[src/rtl/mem_line_bridge_if.sv]
// CPU-side word port and physical-memory-side line burst port of the bridge.
interface mem_line_bridge_if;
  // CPU word port
  logic [31:0] mem_address;
  logic        mem_read;
  logic        mem_write;
  logic [3:0]  mem_byte_enable;
  logic [31:0] mem_wdata;
  logic [31:0] mem_rdata;
  logic        mem_resp;
  // physical memory burst port
  logic [31:0] pmem_address;
  logic        pmem_read;
  logic        pmem_write;
  logic [63:0] pmem_wdata;
  logic [63:0] pmem_rdata;
  logic        pmem_resp;

  // driver side: the CPU plus the physical memory
  modport master (
    output mem_address, mem_read, mem_write, mem_byte_enable, mem_wdata,
    output pmem_rdata, pmem_resp,
    input  mem_rdata, mem_resp,
    input  pmem_address, pmem_read, pmem_write, pmem_wdata
  );

  // the bridge itself
  modport slave (
    input  mem_address, mem_read, mem_write, mem_byte_enable, mem_wdata,
    input  pmem_rdata, pmem_resp,
    output mem_rdata, mem_resp,
    output pmem_address, pmem_read, pmem_write, pmem_wdata
  );
endinterface

[src/rtl/mem_line_bridge.sv]
// Word-to-line bridge: every CPU access fetches the 256-bit line in four
// 64-bit beats; writes merge their bytes and write the whole line back.
module mem_line_bridge (
  input  logic          clk,
  input  logic          rst,
  mem_line_bridge_if.slave bus
);
  typedef enum logic [1:0] {IDLE, READ, WRITE, RESP} state_t;

  state_t       state, state_d;
  logic [1:0]   cnt, cnt_d;
  logic [31:0]  addr;
  logic [31:0]  wdata;
  logic [3:0]   be;
  logic         is_write;
  logic [255:0] line, line_d;
  logic         resp_q;
  logic         accept;
  logic [2:0]   word;
  logic [31:0]  merged;

  assign word = addr[4:2];

  // resp_q blocks acceptance in the IDLE cycle right after RESP, so a CPU
  // that keeps its request asserted gets a clean gap between transactions
  assign accept = (state == IDLE) && (bus.mem_read || bus.mem_write) && !resp_q;

  // next-state, beat counter and line buffer update (incl. write merge)
  always_comb begin
    state_d = state;
    cnt_d   = cnt;
    line_d  = line;
    merged  = '0;
    case (state)
      IDLE: begin
        if (accept) begin
          state_d = READ;
          cnt_d   = 2'd0;
        end
      end
      READ: begin
        if (bus.pmem_resp) begin
          line_d[{cnt, 6'b0} +: 64] = bus.pmem_rdata;
          cnt_d = cnt + 2'd1;
          if (cnt == 2'd3) begin
            if (is_write) begin
              // merge on the freshly completed line, including beat 3
              merged = line_d[{word, 5'b0} +: 32];
              for (int i = 0; i < 4; i++)
                if (be[i]) merged[i*8 +: 8] = wdata[i*8 +: 8];
              line_d[{word, 5'b0} +: 32] = merged;
              cnt_d   = 2'd0;
              state_d = WRITE;
            end else begin
              state_d = RESP;
            end
          end
        end
      end
      WRITE: begin
        if (bus.pmem_resp) begin
          cnt_d = cnt + 2'd1;
          if (cnt == 2'd3) state_d = RESP;
        end
      end
      RESP:    state_d = IDLE;
      default: state_d = IDLE;
    endcase
  end

  // state, counters, request latches and line buffer
  always_ff @(posedge clk) begin
    if (rst) begin
      state    <= IDLE;
      cnt      <= 2'd0;
      addr     <= '0;
      wdata    <= '0;
      be       <= '0;
      is_write <= 1'b0;
      line     <= '0;
      resp_q   <= 1'b0;
    end else begin
      state  <= state_d;
      cnt    <= cnt_d;
      line   <= line_d;
      resp_q <= (state == RESP);
      if (accept) begin
        addr     <= bus.mem_address;
        wdata    <= bus.mem_wdata;
        be       <= bus.mem_byte_enable;
        // read+write together is treated as a write
        is_write <= bus.mem_write;
      end
    end
  end

  assign bus.pmem_address = {addr[31:5], 5'b0};
  assign bus.pmem_read    = (state == READ);
  assign bus.pmem_write   = (state == WRITE);
  assign bus.pmem_wdata   = (state == WRITE) ? line[{cnt, 6'b0} +: 64] : 64'd0;
  assign bus.mem_resp     = (state == RESP);
  assign bus.mem_rdata    = (state == RESP) ? line[{word, 5'b0} +: 32] : 32'd0;
endmodule

[src/flat_wrapper.sv]
// flat-port wrapper written by rule: the top's interface ports become plain ports
module mem_line_bridge_flat 
  (clk, rst, bus_mem_address, bus_mem_read, bus_mem_write, bus_mem_byte_enable, bus_mem_wdata, bus_pmem_rdata, bus_pmem_resp, bus_mem_rdata, bus_mem_resp, bus_pmem_address, bus_pmem_read, bus_pmem_write, bus_pmem_wdata);
  mem_line_bridge_if bus_i ();
  input  logic clk;
  input  logic rst;
  input wire logic [$bits(bus_i.mem_address)-1:0] bus_mem_address;
  input wire logic [$bits(bus_i.mem_read)-1:0] bus_mem_read;
  input wire logic [$bits(bus_i.mem_write)-1:0] bus_mem_write;
  input wire logic [$bits(bus_i.mem_byte_enable)-1:0] bus_mem_byte_enable;
  input wire logic [$bits(bus_i.mem_wdata)-1:0] bus_mem_wdata;
  input wire logic [$bits(bus_i.pmem_rdata)-1:0] bus_pmem_rdata;
  input wire logic [$bits(bus_i.pmem_resp)-1:0] bus_pmem_resp;
  output wire logic [$bits(bus_i.mem_rdata)-1:0] bus_mem_rdata;
  output wire logic [$bits(bus_i.mem_resp)-1:0] bus_mem_resp;
  output wire logic [$bits(bus_i.pmem_address)-1:0] bus_pmem_address;
  output wire logic [$bits(bus_i.pmem_read)-1:0] bus_pmem_read;
  output wire logic [$bits(bus_i.pmem_write)-1:0] bus_pmem_write;
  output wire logic [$bits(bus_i.pmem_wdata)-1:0] bus_pmem_wdata;
  assign bus_i.mem_address = bus_mem_address;
  assign bus_i.mem_read = bus_mem_read;
  assign bus_i.mem_write = bus_mem_write;
  assign bus_i.mem_byte_enable = bus_mem_byte_enable;
  assign bus_i.mem_wdata = bus_mem_wdata;
  assign bus_i.pmem_rdata = bus_pmem_rdata;
  assign bus_i.pmem_resp = bus_pmem_resp;
  assign bus_mem_rdata = bus_i.mem_rdata;
  assign bus_mem_resp = bus_i.mem_resp;
  assign bus_pmem_address = bus_i.pmem_address;
  assign bus_pmem_read = bus_i.pmem_read;
  assign bus_pmem_write = bus_i.pmem_write;
  assign bus_pmem_wdata = bus_i.pmem_wdata;
  mem_line_bridge u_core (.clk(clk), .rst(rst), .bus(bus_i));
endmodule
[config.mk]
export PLATFORM = ihp-sg13g2
export DESIGN_NAME = mem_line_bridge_flat
export DESIGN_NICKNAME = d
export VERILOG_FILES = /design/src/rtl/mem_line_bridge_if.sv /design/src/rtl/mem_line_bridge.sv /design/src/flat_wrapper.sv
export SDC_FILE = /design/constraint.sdc
export NUM_CORES = 1
export LEC_CHECK = 0
export BUFFER_PORTS_ARGS = -buffer_cell sg13g2_buf_4
export CAP_MARGIN = 5
export CORE_MARGIN = 20
export CORE_UTILIZATION = 44
export CTS_CLUSTER_SIZE = 5
export DETAILED_ROUTE_END_ITERATION = 7
export GPL_TIMING_DRIVEN = 0
export PLACE_DENSITY = 0.73
export SETUP_SLACK_MARGIN = 0.4
export SYNTH_ARGS = -nofsm -noshare
export SYNTH_HDL_FRONTEND = slang
export SYNTH_SLANG_ARGS = --single-unit
[constraint.sdc]
create_clock -name clk -period 1.5 [get_ports clk]
set_input_delay 0.075 -clock clk [delete_from_list [all_inputs] [get_ports clk]]
set_output_delay 0.075 -clock clk [all_outputs]
set_load 0.1 [all_outputs]
==> results, run 1 <==
- For the worst setup path, the data required time is 1420 ps.
- A synthesized cell averages 16.0 µm².
- The sequential cell fraction of total power is 0.388.
- The cell area that synthesis handed to floorplanning was 0.0466 mm².
- The maximum number of pins on one net before global-route repair is 17.
- The final standard cell count with taps included and fillers excluded is between 4k and 5k.
- The CTS tree is built.
- The estimated wirelength of the detail-placed design is about 150 mm.
- The repair_antennas step left the layout with diodes totalling 0.
- The via count of the first global-routing pass came to 28.3k.
- The number of max-fanout violations in the final report is 1.
- The total of warnings raised by yosys is 1.
- In the post-synthesis netlist, the biggest area contributors are sg13g2_dfrbpq_1 (35%), sg13g2_mux4_1 (10%), sg13g2_mux2_1 (9.1%), sg13g2_a21oi_1 (8.5%), sg13g2_nand2_1 (4.8%).
- In this run the tightest slew margin relative to its limit is 0.828.
- Setup repair after global routing could not meet its margin everywhere.
- The critical path is of the reg2out type.
- The count of distinct cell types in the synthesized netlist is 33.
- The destination of the worst hold path is u_core.line[221].
- Of the total power, combinational logic draws 0.199.
- The maximum fanout encountered on the critical timing path is 8.
- For the final database, setup skew stands at 23.0 ps.
- The total global routing overflow is 0.
- In the final layout, the share of cells above drive strength 1 is 0.250.
- The count of buffers added on input and output ports is 194.
- The startpoint of the most critical hold path is bus_pmem_rdata[29].
- The width of the chip is approximately 370 µm.
- Setup violations remaining at the end of the flow were counted as 390.
- During I/O placement, the number of pins put on the boundary was 268.
- The analysis attributes to net switching a power of 7430 µW.
- Static timing analysis puts the maximum clock frequency at 0.499 GHz.
- The hold-critical path depth is 3.
- The later pin in the worst-skew pair is clocked with a latency of 350 ps.
- Counting the buffers created by CTS gives 83.
- Wires add up to 217 mm.
- The run finished, with violations left.
- The average detailed-routed wire length per instance is 54.1 µm.
- Data on the critical path arrives at its endpoint at 1930 ps.
- The worst register-to-register path ends at u_core.line[179].
- The clock passes through at most 3 buffers.
- The first global-routing pass estimated 267 mm of wire.
- The H-tree depth is 4.
- Of the total power, the share spent switching nets is 0.231.
- The DRC violations left is 0.
- The total negative slack is -101810 ps.
- The net count reported at finish is 4127.
- The timing startpoint of the critical path is u_core.addr[2].
- The setup slack after layout is -503 ps.
- The main flop type after synthesis is sg13g2_dfrbpq_1.
- The TritonCTS sink count is 328.
- The sequential-to-total area share from yosys stat is 0.345.
- Row generation in the floorplan step produced 85 rows.
- The most frequent standard cell in the layout excluding fill and tap cells is sg13g2_a21oi_1.
- The first detailed-routing pass took 6 iterations.
- The count of placed standard cells including taps is 3707.
- Dividing the detail-routed via count by the number of cells gives 8.02.
- The wire length the detailed router placed on Metal2 is between 70 and 80 mm.
- The post-synthesis to final-layout area growth is 46.2%.
- The number of tap cells inserted is 0.
- The largest area contributor in the netlist is sg13g2_dfrbpq_1.
- The die outline area is 0.133 mm².
- The share of Yosys cell area claimed by the top area cell type is 0.345.
- The cell internal power dissipation is roughly 25000 µW.
- STA classifies the critical path endpoint as a primary output.
- The post-route cell area is between 0.06 and 0.07 mm².
- Timing analysis after detailed placement gives a worst setup slack of -1840 ps.
- Wire segments on Metal4 add up to roughly 45 mm in the final route.
- In the finished design, the share of the clock period the worst path needs comes to 1.34.
- The number of max-capacitance violations reported is 0.
- In this run the static leakage power is 3.06 µW.
- Power spread over the standard cell area amounts to around 470 mW/mm².
- The tree is rooted in a sg13g2_buf_16.
- Leaving out fill and tap cells, the most frequent cells in the layout are sg13g2_a21oi_1 (354), sg13g2_tiehi (328), sg13g2_dfrbpq_1 (322).
- STA classifies the critical path startpoint as a flop.
- The shortest period the worst path allows is approximately 2000 ps.
- Of the total power, the clock network draws 0.414.
- The Metal3 routed wirelength is 83.6 mm.
- Once placement finished, the instance area stood at around 0.054 mm².
- The count of final hold-check violations is 0.
- The transition time at the pin with the least slew margin is about 430 ps.
- Counting flops and latches in the post-synthesis netlist gives 328.
- The remaining antenna violation count after routing is 0.
- The path category of the worst min-delay check is in2reg.
- The detailed router finished its first iteration with 5050 violations.
- The number of antenna violations at the first check in global routing was 0.
- The floorplan die height is 365 µm.
- The overall fraction of global-route tracks in use is 0.190.
- The routed layout has 32.1k vias.
- The initial utilization of the core area, before any placement, comes to 0.446.
- The register-to-register setup slack is -450 ps.
- Clock-pin slew was measured on the worst setup and hold paths at about 20 ps.
- The checks that failed: fanout limit, setup timing.
- IR analysis of the VDD net gives a maximum drop of around 10 mV.
- The final weighted congestion in routability-driven placement is 0.591.
- The max-slew violation count is 0.
- The startpoint identified for the worst register-to-register timing path is u_core.addr[2].
- The length in cells of the worst reg-to-reg path is 17.
- The gate count after technology mapping is 2919.
- The core region area is 0.104 mm².
-- synthesized netlist by cell type (all sizes together), types with 8 or more instances --
library cell / instances
a22oi: 179
a21o: 108
nor2: 215
and3: 12
and2: 68
mux4: 128
mux2: 234
o21ai: 202
nand4: 17
nand3b: 22
nand3: 80
nor3: 9
dfrbpq: 328
inv: 49
a21oi: 437
a221oi: 46
nand2: 312
nor2b: 8
buf: 446
nand2b: 15
-- power by group through the flow --
| stage | registers, µW | logic (µW) | clock network, µW |
|---|---|---|---|
| after global placement | 12500 | 4280 | 0 |
| final | 12500 | 6400 | 13300 |
| after floorplan | 12400 | 3110 | 0 |
| after CTS | 12400 | 5480 | 13100 |
| after global routing | 12500 | 6460 | 13500 |
| after detailed placement | 12500 | 4610 | 0 |
-- worst max-delay path by stage --
stage	endpoint	slack, ps	cells after the start
after floorplan	u_core.line[190]	80	10
after global placement	bus_mem_rdata[13]	-400	7
after detailed placement	bus_mem_rdata[12]	-1840	14
after CTS	bus_mem_rdata[19]	-490	14
after global routing	bus_mem_rdata[19]	-640	14
final	bus_mem_rdata[19]	-500	14
-- critical path, cell delays in order (launching register included) --
cell,delay (ps)
sg13g2_dfrbpq_2,190
sg13g2_buf_8,80
sg13g2_buf_16,70
sg13g2_buf_16,70
sg13g2_buf_16,70
sg13g2_buf_16,70
sg13g2_buf_16,70
sg13g2_buf_16,70
sg13g2_buf_16,90
sg13g2_buf_16,80
sg13g2_buf_16,80
sg13g2_mux4_1,230
sg13g2_nand2_2,60
sg13g2_a21oi_2,170
sg13g2_buf_8,170
-- metrics by stage --
stage	util	hold WS [ps]	total power (µW)
2_1_floorplan	-	181	15500
6_report	0.652	57.2	32200
4_1_cts	0.621	0.663	31000
5_1_grt	0.652	-12.3	32500
3_5_place_dp	0.517	247	17100
3_3_place_gp	0.499	246	16800
-- layout make-up --
cell class,instances,area [µm²]
fillers,4557,36300
multi-input cells,2094,25700
flip-flops and latches,328,16100
repair buffers,655,12300
plain buffers,446,6900
clock buffers,97,4400
tie cells,333,2420
inverters,49,299
clock inverters,1,7.26
-- flip-flops by register name (all words and copies together), names as in the netlist --
name,flops
u_core.wdata,32
u_core.be,4
u_core.resp_q,1
u_core.addr,30
u_core.is_write,1
u_core.line,256
u_core.cnt,2
u_core.state,2
-- layer usage --
metal	vias up	track usage	share of wire
Metal1	12700	-	-
Metal2	14400	0.389	0.36
Metal3	4111	0.292	0.39
Metal4	887	0.0759	0.21
Metal5	-	0.0176	0.048
-- logic make-up (layout without fill, tap and decap cells) --
family | after synthesis | in the layout | share of synthesized area
other | 2 | 333 | 0.000312
muxes | 362 | 362 | 0.196
DFF | 328 | 328 | 0.345
AOI/OAI and AO/OA | 972 | 972 | 0.210
and+or+nand+nor | 760 | 760 | 0.132
buffers and inverters | 495 | 1248 | 0.117
-- what timing repair did --
item / CTS / global route
setup buffers: 55 / 76
resized for setup: 714 / 314
hold endpoints to repair: 67 / 0
pin swaps: 72 / 115
setup endpoints to repair: 427 / 427
hold buffers: 67 / 0
(Power assumes the default switching activity.)
==> run 2: changes to the inputs <==
CAP_MARGIN = default   (was 5)
CTS_BUF_LIST = sg13g2_buf_8   (was default)
==> run 2 against run 1 <==
The flow still finishes with violations (fanout limit, setup timing). Hold slack worse by 13 ps. Fmax decreased by 3.5%. Power down 18%. Cell area shrank 3.6%. Critical path depth up 1. Clock-buffer cell count stayed put. Via count is 1.7% lower. Utilization decreased by 2.3 points. First-iteration DRC count is 7.0% lower. Non-clock buffer count rose by 3. Critical endpoint is now bus_mem_rdata[16]. Largest cell class unchanged.
==> results, run 2 (synthesis results as in run 1) <==
- The most frequent standard cell in the layout excluding fill and tap cells was sg13g2_a21oi_1 (unchanged).
- The number of max-fanout violations in the final report is 1 (unchanged).
- The number of max-capacitance violations reported came to 0 (unchanged).
- The routed via count divided by cell count is 7.88 (was 8.02).
- The register with the most flip-flops is u_core.line (unchanged).
- Series of cell instances along the critical path: buf_8 > buf_16 > buf_16 > buf_16 > buf_16 > buf_16 > buf_16 > buf_16 > buf_16 > buf_16 > buf_4 > mux4_1 > nand2_1 > a21oi_2 > buf_8 (was buf_8 > buf_16 > buf_16 > buf_16 > buf_16 > buf_16 > buf_16 > buf_16 > buf_16 > buf_16 > mux4_1 > nand2_2 > a21oi_2 > buf_8).
- Registers with the most flip-flops: u_core.line x256, u_core.wdata x32, u_core.addr x30 (unchanged).
- The cell internal power dissipation was 20000 µW (was 24700 µW).
- The shortest period the worst path allows came to 2080 ps (was 2000 ps).
- The slowest cell on the critical path is sg13g2_mux4_1 (unchanged).
- The maximum fanout encountered on the critical timing path came to 6 (was 8).
- The clock insertion delay at the later pin of the skew report is 400 ps (was 350 ps).
- The post-synthesis to final-layout area growth is 41.0% (was 46.2%).
- The nature of the critical path startpoint is a flop (unchanged).
- The pre-CTS setup slack came to -1840 ps (unchanged).
- The root cell of the clock tree is sg13g2_buf_8 (was sg13g2_buf_16).
- The power density over the cells is 403 mW/mm² (was 472 mW/mm²).
- The final count of negative-setup-slack endpoints was 392 (was 390).
- The number of antenna violations at the first check in global routing is 0 (unchanged).
- The number of fillers in the final layout is 4934 (was 4557).
- The destination of the worst hold path is u_core.line[232] (was u_core.line[221]).
- The first-pass iteration count of the detailed router came to 8 (was 6).
- The overall fraction of global-route tracks in use came to 0.191 (was 0.190).
- The instance count on the critical path came to 15 (was 14).
- The worst relative slew slack is 0.844 (was 0.828).
- The net load switching power is 6470 µW (was 7430 µW).
- The width of the chip came to 365 µm (unchanged).
- The startpoint of the most critical hold path is bus_pmem_rdata[40] (was bus_pmem_rdata[29]).
- The violation count after the first detailed-route iteration is 4699 (was 5050).
- The achievable frequency is 0.482 GHz (was 0.499 GHz).
- The clock tree buffer depth is 3 (unchanged).
- The peak supply drop is 6.08 mV (was 10.2 mV).
- Failing checks: fanout limit, setup timing (unchanged).
- Status: complete, but fails checks (unchanged).
- The wire length of the first global-routing pass was 268 mm (was 267 mm).
- The sequential cell area in the final layout was 0.0161 mm² (about the same).
- The count of final hold-check violations is 0 (unchanged).
- The setup clock skew after layout is 22.1 ps (was 23.0 ps).
- The total of buffers placed on input and output ports was 194 (unchanged).
- The initial core utilization is 0.446 (unchanged).
- The leakage power summed over all cells came to 3.10 µW (was 3.06 µW).
- The final standard cell utilization of the core is 0.629 (was 0.652).
- The H-tree depth came to 4 (unchanged).
- The path category of the worst min-delay check is in2reg (unchanged).
- The overall routed net length was 209 mm (was 217 mm).
- The switching part of the total came to 0.244 (was 0.231).
- The die outline area was 0.133 mm² (unchanged).
- The register-to-register setup slack is -380 ps (was -450 ps).
- The kind of end point of the critical path is a primary output (unchanged).
- Most frequent cells in the layout: sg13g2_a21oi_1 (371), sg13g2_buf_8 (347), sg13g2_tiehi (328) (was sg13g2_a21oi_1 (354), sg13g2_tiehi (328), sg13g2_dfrbpq_1 (322)).
- The multi-input combinational cell area is 0.0256 mm² (was 0.0257 mm²).
- The Metal4 routed wirelength is 41.2 mm (was 45.0 mm).
- The wire length the detailed router placed on Metal2 is 75.1 mm (was 77.6 mm).
- The post-route cell area is 0.0657 mm² (was 0.0681 mm²).
- The transition time at the pin with the least slew margin is 390 ps (was 430 ps).
- The floorplan die height is 365 µm (unchanged).
- The estimated wirelength of the detail-placed design is 152 mm (unchanged).
- The Metal3 routed wirelength is 83.6 mm (about the same).
- The share of the cycle needed by the critical path after routing is 1.38 (was 1.34).
- The remaining antenna violation count after routing is 0 (unchanged).
- The clock-pin slew of the registers on the worst-case setup and hold paths came to 30 ps (was 20 ps).
- The number of antenna diodes came to 0 (unchanged).
- The core region area is 0.104 mm² (unchanged).
- The largest incremental delay on the critical path was 210 ps (was 230 ps).
- The cell type with the highest occurrence count on the critical path is sg13g2_buf_16 (unchanged).
- The total I/O pin count is 268 (unchanged).
- The number of buffers inserted during clock tree synthesis was 83 (unchanged).
- The TritonCTS sink count came to 328 (unchanged).
- The endpoint of the worst-slack reg-to-reg timing path is u_core.line[219] (was u_core.line[179]).
- The net count reported at finish is 4130 (was 4127).
- The count of standard-cell rows is 85 (unchanged).
- The count of buffering cells on the critical path with inverters included came to 12 (was 11).
- The family with the most delay on the worst path is buffers and inverters (unchanged).
- The hold-critical path depth is 3 (unchanged).
- The via count of the first global-routing pass is 28.2k (was 28.3k).
- The length in cells of the worst reg-to-reg path is 13 (was 17).
- The final standard cell count with taps included and fillers excluded is 4006 (was 4003).
- The worst endpoint required time was 1420 ps (about the same).
- The maximum number of pins on one net before global-route repair is 17 (unchanged).
- The sequential cell fraction of total power is 0.470 (was 0.388).
- The arrival time of the worst setup path is 2000 ps (was 1930 ps).
- The DRC violations left is 0 (unchanged).
- The total global routing overflow was 0 (unchanged).
- The share of total power in the clock network is 0.296 (was 0.414).
- The category of the most critical setup path is reg2out (unchanged).
- The CTS tree is built (unchanged).
- The number of tap cells inserted is 0 (unchanged).
- The average detailed-routed wire length per instance came to 52.2 µm (was 54.1 µm).
- The count of placed standard cells including taps is 3707 (unchanged).
- The share of cells above drive strength 1 is 0.241 (was 0.250).
- The standard cell area after detailed placement is 0.0540 mm² (unchanged).
- The final weighted congestion in routability-driven placement is 0.591 (unchanged).
- The max-slew violation count was 0 (unchanged).
- The number of flip-flops in the largest register came to 256 (unchanged).
- The setup slack after layout came to -576 ps (was -503 ps).
- Setup repair after global routing missed its margin: true (unchanged).
- The total vias in the final route is 31.6k (was 32.1k).
- The proportion of power drawn by combinational gates is 0.234 (was 0.199).
- The launch instance of the worst register-to-register path is u_core.addr[2] (unchanged).
==> run 2: changes by cell type in the layout (fill, tap and decap cells not counted), sizes merged <==
cell         previous run  this run
dlygate4sd3            67        97
buf                  1131      1104
==> run 2: final cells by class <==
class | count | area share
sequential | 328 | 0.245
clock buffer | 97 | 0.0348
buffer | 446 | 0.102
inverter | 49 | 0.00450
tie | 333 | 0.0368
clock inverter | 1 | 0.000111
timing repair buffer | 658 | 0.187
multi-input combinational | 2094 | 0.390
==> run 2: how the worst max path moves through the flow <==
stage / startpoint / to / slack (ps)
after global routing: u_core.addr[2] / bus_mem_rdata[16] / -670
after CTS: u_core.addr[2] / bus_mem_rdata[19] / -540
after global placement: u_core.addr[3] / bus_mem_rdata[13] / -400
after detailed placement: u_core.addr[2] / bus_mem_rdata[12] / -1840
final: u_core.addr[2] / bus_mem_rdata[16] / -580
after floorplan: u_core.state[1] / u_core.line[190] / 80
==> run 2: repair_timing <==
| action | CTS | global route |
|---|---|---|
| hold buffers | 89 | 8 |
| endpoints found under the setup margin | 427 | 427 |
| setup buffers | 57 | 47 |
| resized for setup | 799 | 144 |
| hold endpoints to repair | 90 | 8 |
| pin swaps | 75 | 79 |
==> run 2: per-layer routing <==
layer,vias to the layer above,GRT usage,part of all wire
Metal1,12700,-,-
Metal2,14300,0.384,0.36
Metal3,3785,0.292,0.40
Metal4,797,0.0818,0.20
Metal5,-,0.0196,0.044
==> run 2: metrics by stage <==
step                total power (µW)  setup TNS [ps]  hold WS, ps
floorplan                      15500               0          181
global placement               16800          -15090          246
detailed placement             17100         -386240          247
CTS                            25600          -63190        0.225
global route                   26800         -114550         2.93
finish                         26500          -92410         44.0
==> run 2: power by group through the flow <==
stage	combinational (µW)	sequential (µW)	clock [µW]
floorplan	3110	12400	0
global placement	4280	12500	0
detailed placement	4610	12500	0
CTS	5580	12400	7630
global route	6290	12400	8050
finish	6210	12400	7840
==> run 2: worst min-delay path, delay by kind of cell <==
kind	cells	cell delay, ps
AO/OA/AOI/OAI	2	190
buffers and inverters	1	120
==> run 3: changes to the inputs <==
HOLD_SLACK_MARGIN = 0.12   (was default)
==> run 3 against run 2 <==
The run still ends with fanout limit, setup timing unresolved. First-iteration DRC count decreased by 2.0%. Non-clock buffer count increased by 39. Cell area is 0.25% higher. Routed wire length is 0.85% lower. Worst setup slack improved by 43 ps. Register-to-register slack about the same. Fmax is 2.1% higher.
==> results, run 3 (synthesis results as in run 1) <==
- The CTS tree is built (unchanged).
- The share of total power in the clock network is 0.295 (was 0.296).
- The number of buffers inserted during clock tree synthesis is 83 (unchanged).
- The register with the most flip-flops is u_core.line (unchanged).
- The number of max-capacitance violations reported is 0 (unchanged).
- The arrival time of the worst setup path came to 1960 ps (was 2000 ps).
- The count of final hold-check violations is 0 (unchanged).
- The shortest period the worst path allows is 2030 ps (was 2080 ps).
- The estimated wirelength of the detail-placed design is 152 mm (unchanged).
- The die outline area was 0.133 mm² (unchanged).
- The cell internal power dissipation is 20000 µW (about the same).
- The leakage power summed over all cells is 3.08 µW (was 3.10 µW).
- The proportion of power drawn by combinational gates is 0.235 (was 0.234).
- The number of tap cells inserted was 0 (unchanged).
- The category of the most critical setup path is reg2out (unchanged).
- The kind of end point of the critical path is a primary output (unchanged).
- The startpoint of the most critical hold path is rst (was bus_pmem_rdata[40]).
- The total negative slack was -92730 ps (was -92410 ps).
- The nature of the critical path startpoint is a flop (unchanged).
- The final standard cell utilization of the core is 0.630 (was 0.629).
- The worst endpoint required time came to 1420 ps (about the same).
- The width of the chip is 365 µm (unchanged).
- The remaining antenna violation count after routing came to 0 (unchanged).
- The average detailed-routed wire length per instance was 51.3 µm (was 52.2 µm).
- The via count of the first global-routing pass was 28.5k (was 28.2k).
- The floorplan die height is 365 µm (unchanged).
- The destination of the worst hold path is u_core.line[67] (was u_core.line[232]).
- Registers with the most flip-flops: u_core.line x256, u_core.wdata x32, u_core.addr x30 (unchanged).
- The launch instance of the worst register-to-register path was u_core.addr[2] (unchanged).
- The count of buffering cells on the critical path with inverters included is 12 (unchanged).
- The peak supply drop is 9.70 mV (was 6.08 mV).
- The DRC violations left is 0 (unchanged).
- The total I/O pin count is 268 (unchanged).
- The clock tree buffer depth is 3 (unchanged).
- Most frequent cells in the layout: sg13g2_a21oi_1 (375), sg13g2_buf_8 (333), sg13g2_tiehi (328) (was sg13g2_a21oi_1 (371), sg13g2_buf_8 (347), sg13g2_tiehi (328)).
- The number of flip-flops in the largest register is 256 (unchanged).
- The maximum number of pins on one net before global-route repair is 17 (unchanged).
- The number of antenna diodes is 0 (unchanged).
- The power density over the cells is 402 mW/mm² (was 403 mW/mm²).
- The initial core utilization is 0.446 (unchanged).
- The maximum fanout encountered on the critical timing path is 8 (was 6).
- The share of the cycle needed by the critical path after routing is 1.35 (was 1.38).
- The net load switching power came to 6440 µW (was 6470 µW).
- The count of standard-cell rows is 85 (unchanged).
- The violation count after the first detailed-route iteration is 4605 (was 4699).
- The total global routing overflow was 0 (unchanged).
- The largest incremental delay on the critical path is 210 ps (about the same).
- The number of fillers in the final layout was 4924 (was 4934).
- The max-slew violation count is 0 (unchanged).
- The hold-critical path depth was 6 (was 3).
- The root cell of the clock tree is sg13g2_buf_8 (unchanged).
- The clock-pin slew of the registers on the worst-case setup and hold paths was 30 ps (about the same).
- The routed via count divided by cell count is 7.83 (was 7.88).
- The switching part of the total was 0.243 (was 0.244).
- Series of cell instances along the critical path: buf_8 > buf_16 > buf_16 > buf_16 > buf_16 > buf_16 > buf_16 > buf_16 > buf_16 > buf_16 > buf_1 > mux4_1 > nand2_2 > a21oi_2 > buf_8 (was buf_8 > buf_16 > buf_16 > buf_16 > buf_16 > buf_16 > buf_16 > buf_16 > buf_16 > buf_16 > buf_4 > mux4_1 > nand2_1 > a21oi_2 > buf_8).
- The H-tree depth is 4 (unchanged).
- Failing checks: fanout limit, setup timing (unchanged).
- The core region area is 0.104 mm² (unchanged).
- The endpoint of the worst-slack reg-to-reg timing path is u_core.line[192] (was u_core.line[219]).
- The setup clock skew after layout came to 22.9 ps (was 22.1 ps).
- The achievable frequency came to 0.492 GHz (was 0.482 GHz).
- The share of cells above drive strength 1 is 0.237 (was 0.241).
- The total vias in the final route was 31.7k (was 31.6k).
- The post-synthesis to final-layout area growth is 41.3% (was 41.0%).
- The most frequent standard cell in the layout excluding fill and tap cells is sg13g2_a21oi_1 (unchanged).
- The family with the most delay on the worst path is buffers and inverters (unchanged).
- Setup repair after global routing missed its margin: true (unchanged).
- The path category of the worst min-delay check is in2reg (unchanged).
- The pre-CTS setup slack is -1840 ps (unchanged).
- The sequential cell fraction of total power was 0.470 (about the same).
- The slowest cell on the critical path is sg13g2_mux4_1 (unchanged).
- The final count of negative-setup-slack endpoints is 387 (was 392).
- The worst relative slew slack is 0.849 (was 0.844).
- The overall routed net length is 207 mm (was 209 mm).
- The number of max-fanout violations in the final report is 1 (unchanged).
- The net count reported at finish is 4169 (was 4130).
- The TritonCTS sink count was 328 (unchanged).
- The wire length of the first global-routing pass was 269 mm (was 268 mm).
- Status: complete, but fails checks (unchanged).
- The transition time at the pin with the least slew margin is 378 ps (was 390 ps).
- The final weighted congestion in routability-driven placement is 0.591 (unchanged).
- The number of antenna violations at the first check in global routing is 0 (unchanged).
- The total of buffers placed on input and output ports is 194 (unchanged).
- The cell type with the highest occurrence count on the critical path was sg13g2_buf_16 (unchanged).
- The first-pass iteration count of the detailed router came to 6 (was 8).
- The register-to-register setup slack is -390 ps (was -380 ps).
- The length in cells of the worst reg-to-reg path was 13 (unchanged).
- The overall fraction of global-route tracks in use came to 0.191 (about the same).
- The setup slack after layout was -532 ps (was -576 ps).
- The clock insertion delay at the later pin of the skew report was 390 ps (was 400 ps).
run 3: cell types whose count changed in the layout (fill, tap and decap cells not counted), sizes merged:
cell	delta
buf	+4
dlygate4sd3	+35
run 3: per-layer routing:
metal / wire length (µm) / track usage / vias up
Metal5: 8620 / 0.0206 / -
Metal4: 40400 / 0.0806 / 764
Metal3: 83600 / 0.290 / 3852
Metal2: 74800 / 0.388 / 14300
Metal1: - / - / 12800
run 3: through the flow:
stage	hold slack, ps	std cells	total power [µW]	area [µm²]
after detailed placement	247	3707	17100	54000
after CTS	130	3994	25700	64600
after global placement	246	3444	16800	52100
after global routing	113	4045	26800	65800
after floorplan	181	3250	15500	49300
final	208	4045	26500	65800
run 3: worst max-delay path by stage:
stage | from | endpoint | cells past startpoint
2_1_floorplan | u_core.state[1] | u_core.line[190] | 10
3_3_place_gp | u_core.addr[3] | bus_mem_rdata[13] | 7
3_5_place_dp | u_core.addr[2] | bus_mem_rdata[12] | 14
4_1_cts | u_core.addr[2] | bus_mem_rdata[19] | 14
5_1_grt | u_core.addr[2] | bus_mem_rdata[17] | 14
6_report | u_core.addr[2] | bus_mem_rdata[20] | 15
run 3: area by class of cell:
type	instances	area (µm²)	share of cell area
inverter	49	296	0.00449
timing repair buffer	697	12500	0.190
clock buffer	97	2290	0.0348
clock inverter	1	7.26	0.000110
buffer	446	6590	0.100
sequential	328	16100	0.244
multi-input combinational	2094	25600	0.389
tie	333	2420	0.0367
run 3: worst min-delay path, cell delays in order:
cell and delay (ps):
sg13g2_buf_2 130, sg13g2_buf_1 110, sg13g2_buf_1 120, sg13g2_a21oi_1 50, sg13g2_o21ai_1 40, sg13g2_a21oi_1 30
run 3: power groups by stage:
stage	Sequential, µW	Clock, µW	Combinational (µW)
after global placement	12500	0	4280
after CTS	12400	7630	5660
final	12400	7800	6230
after global routing	12400	8040	6320
after floorplan	12400	0	3110
after detailed placement	12500	0	4610
run 3: repair_timing:
item | in CTS | in global routing
setup buffers | 57 | 51
gates resized for setup | 799 | 102
endpoints found under the setup margin | 427 | 427
pin swaps | 75 | 55
hold endpoints to repair | 325 | 0
hold buffers | 132 | 0
gates cloned | 0 | 0
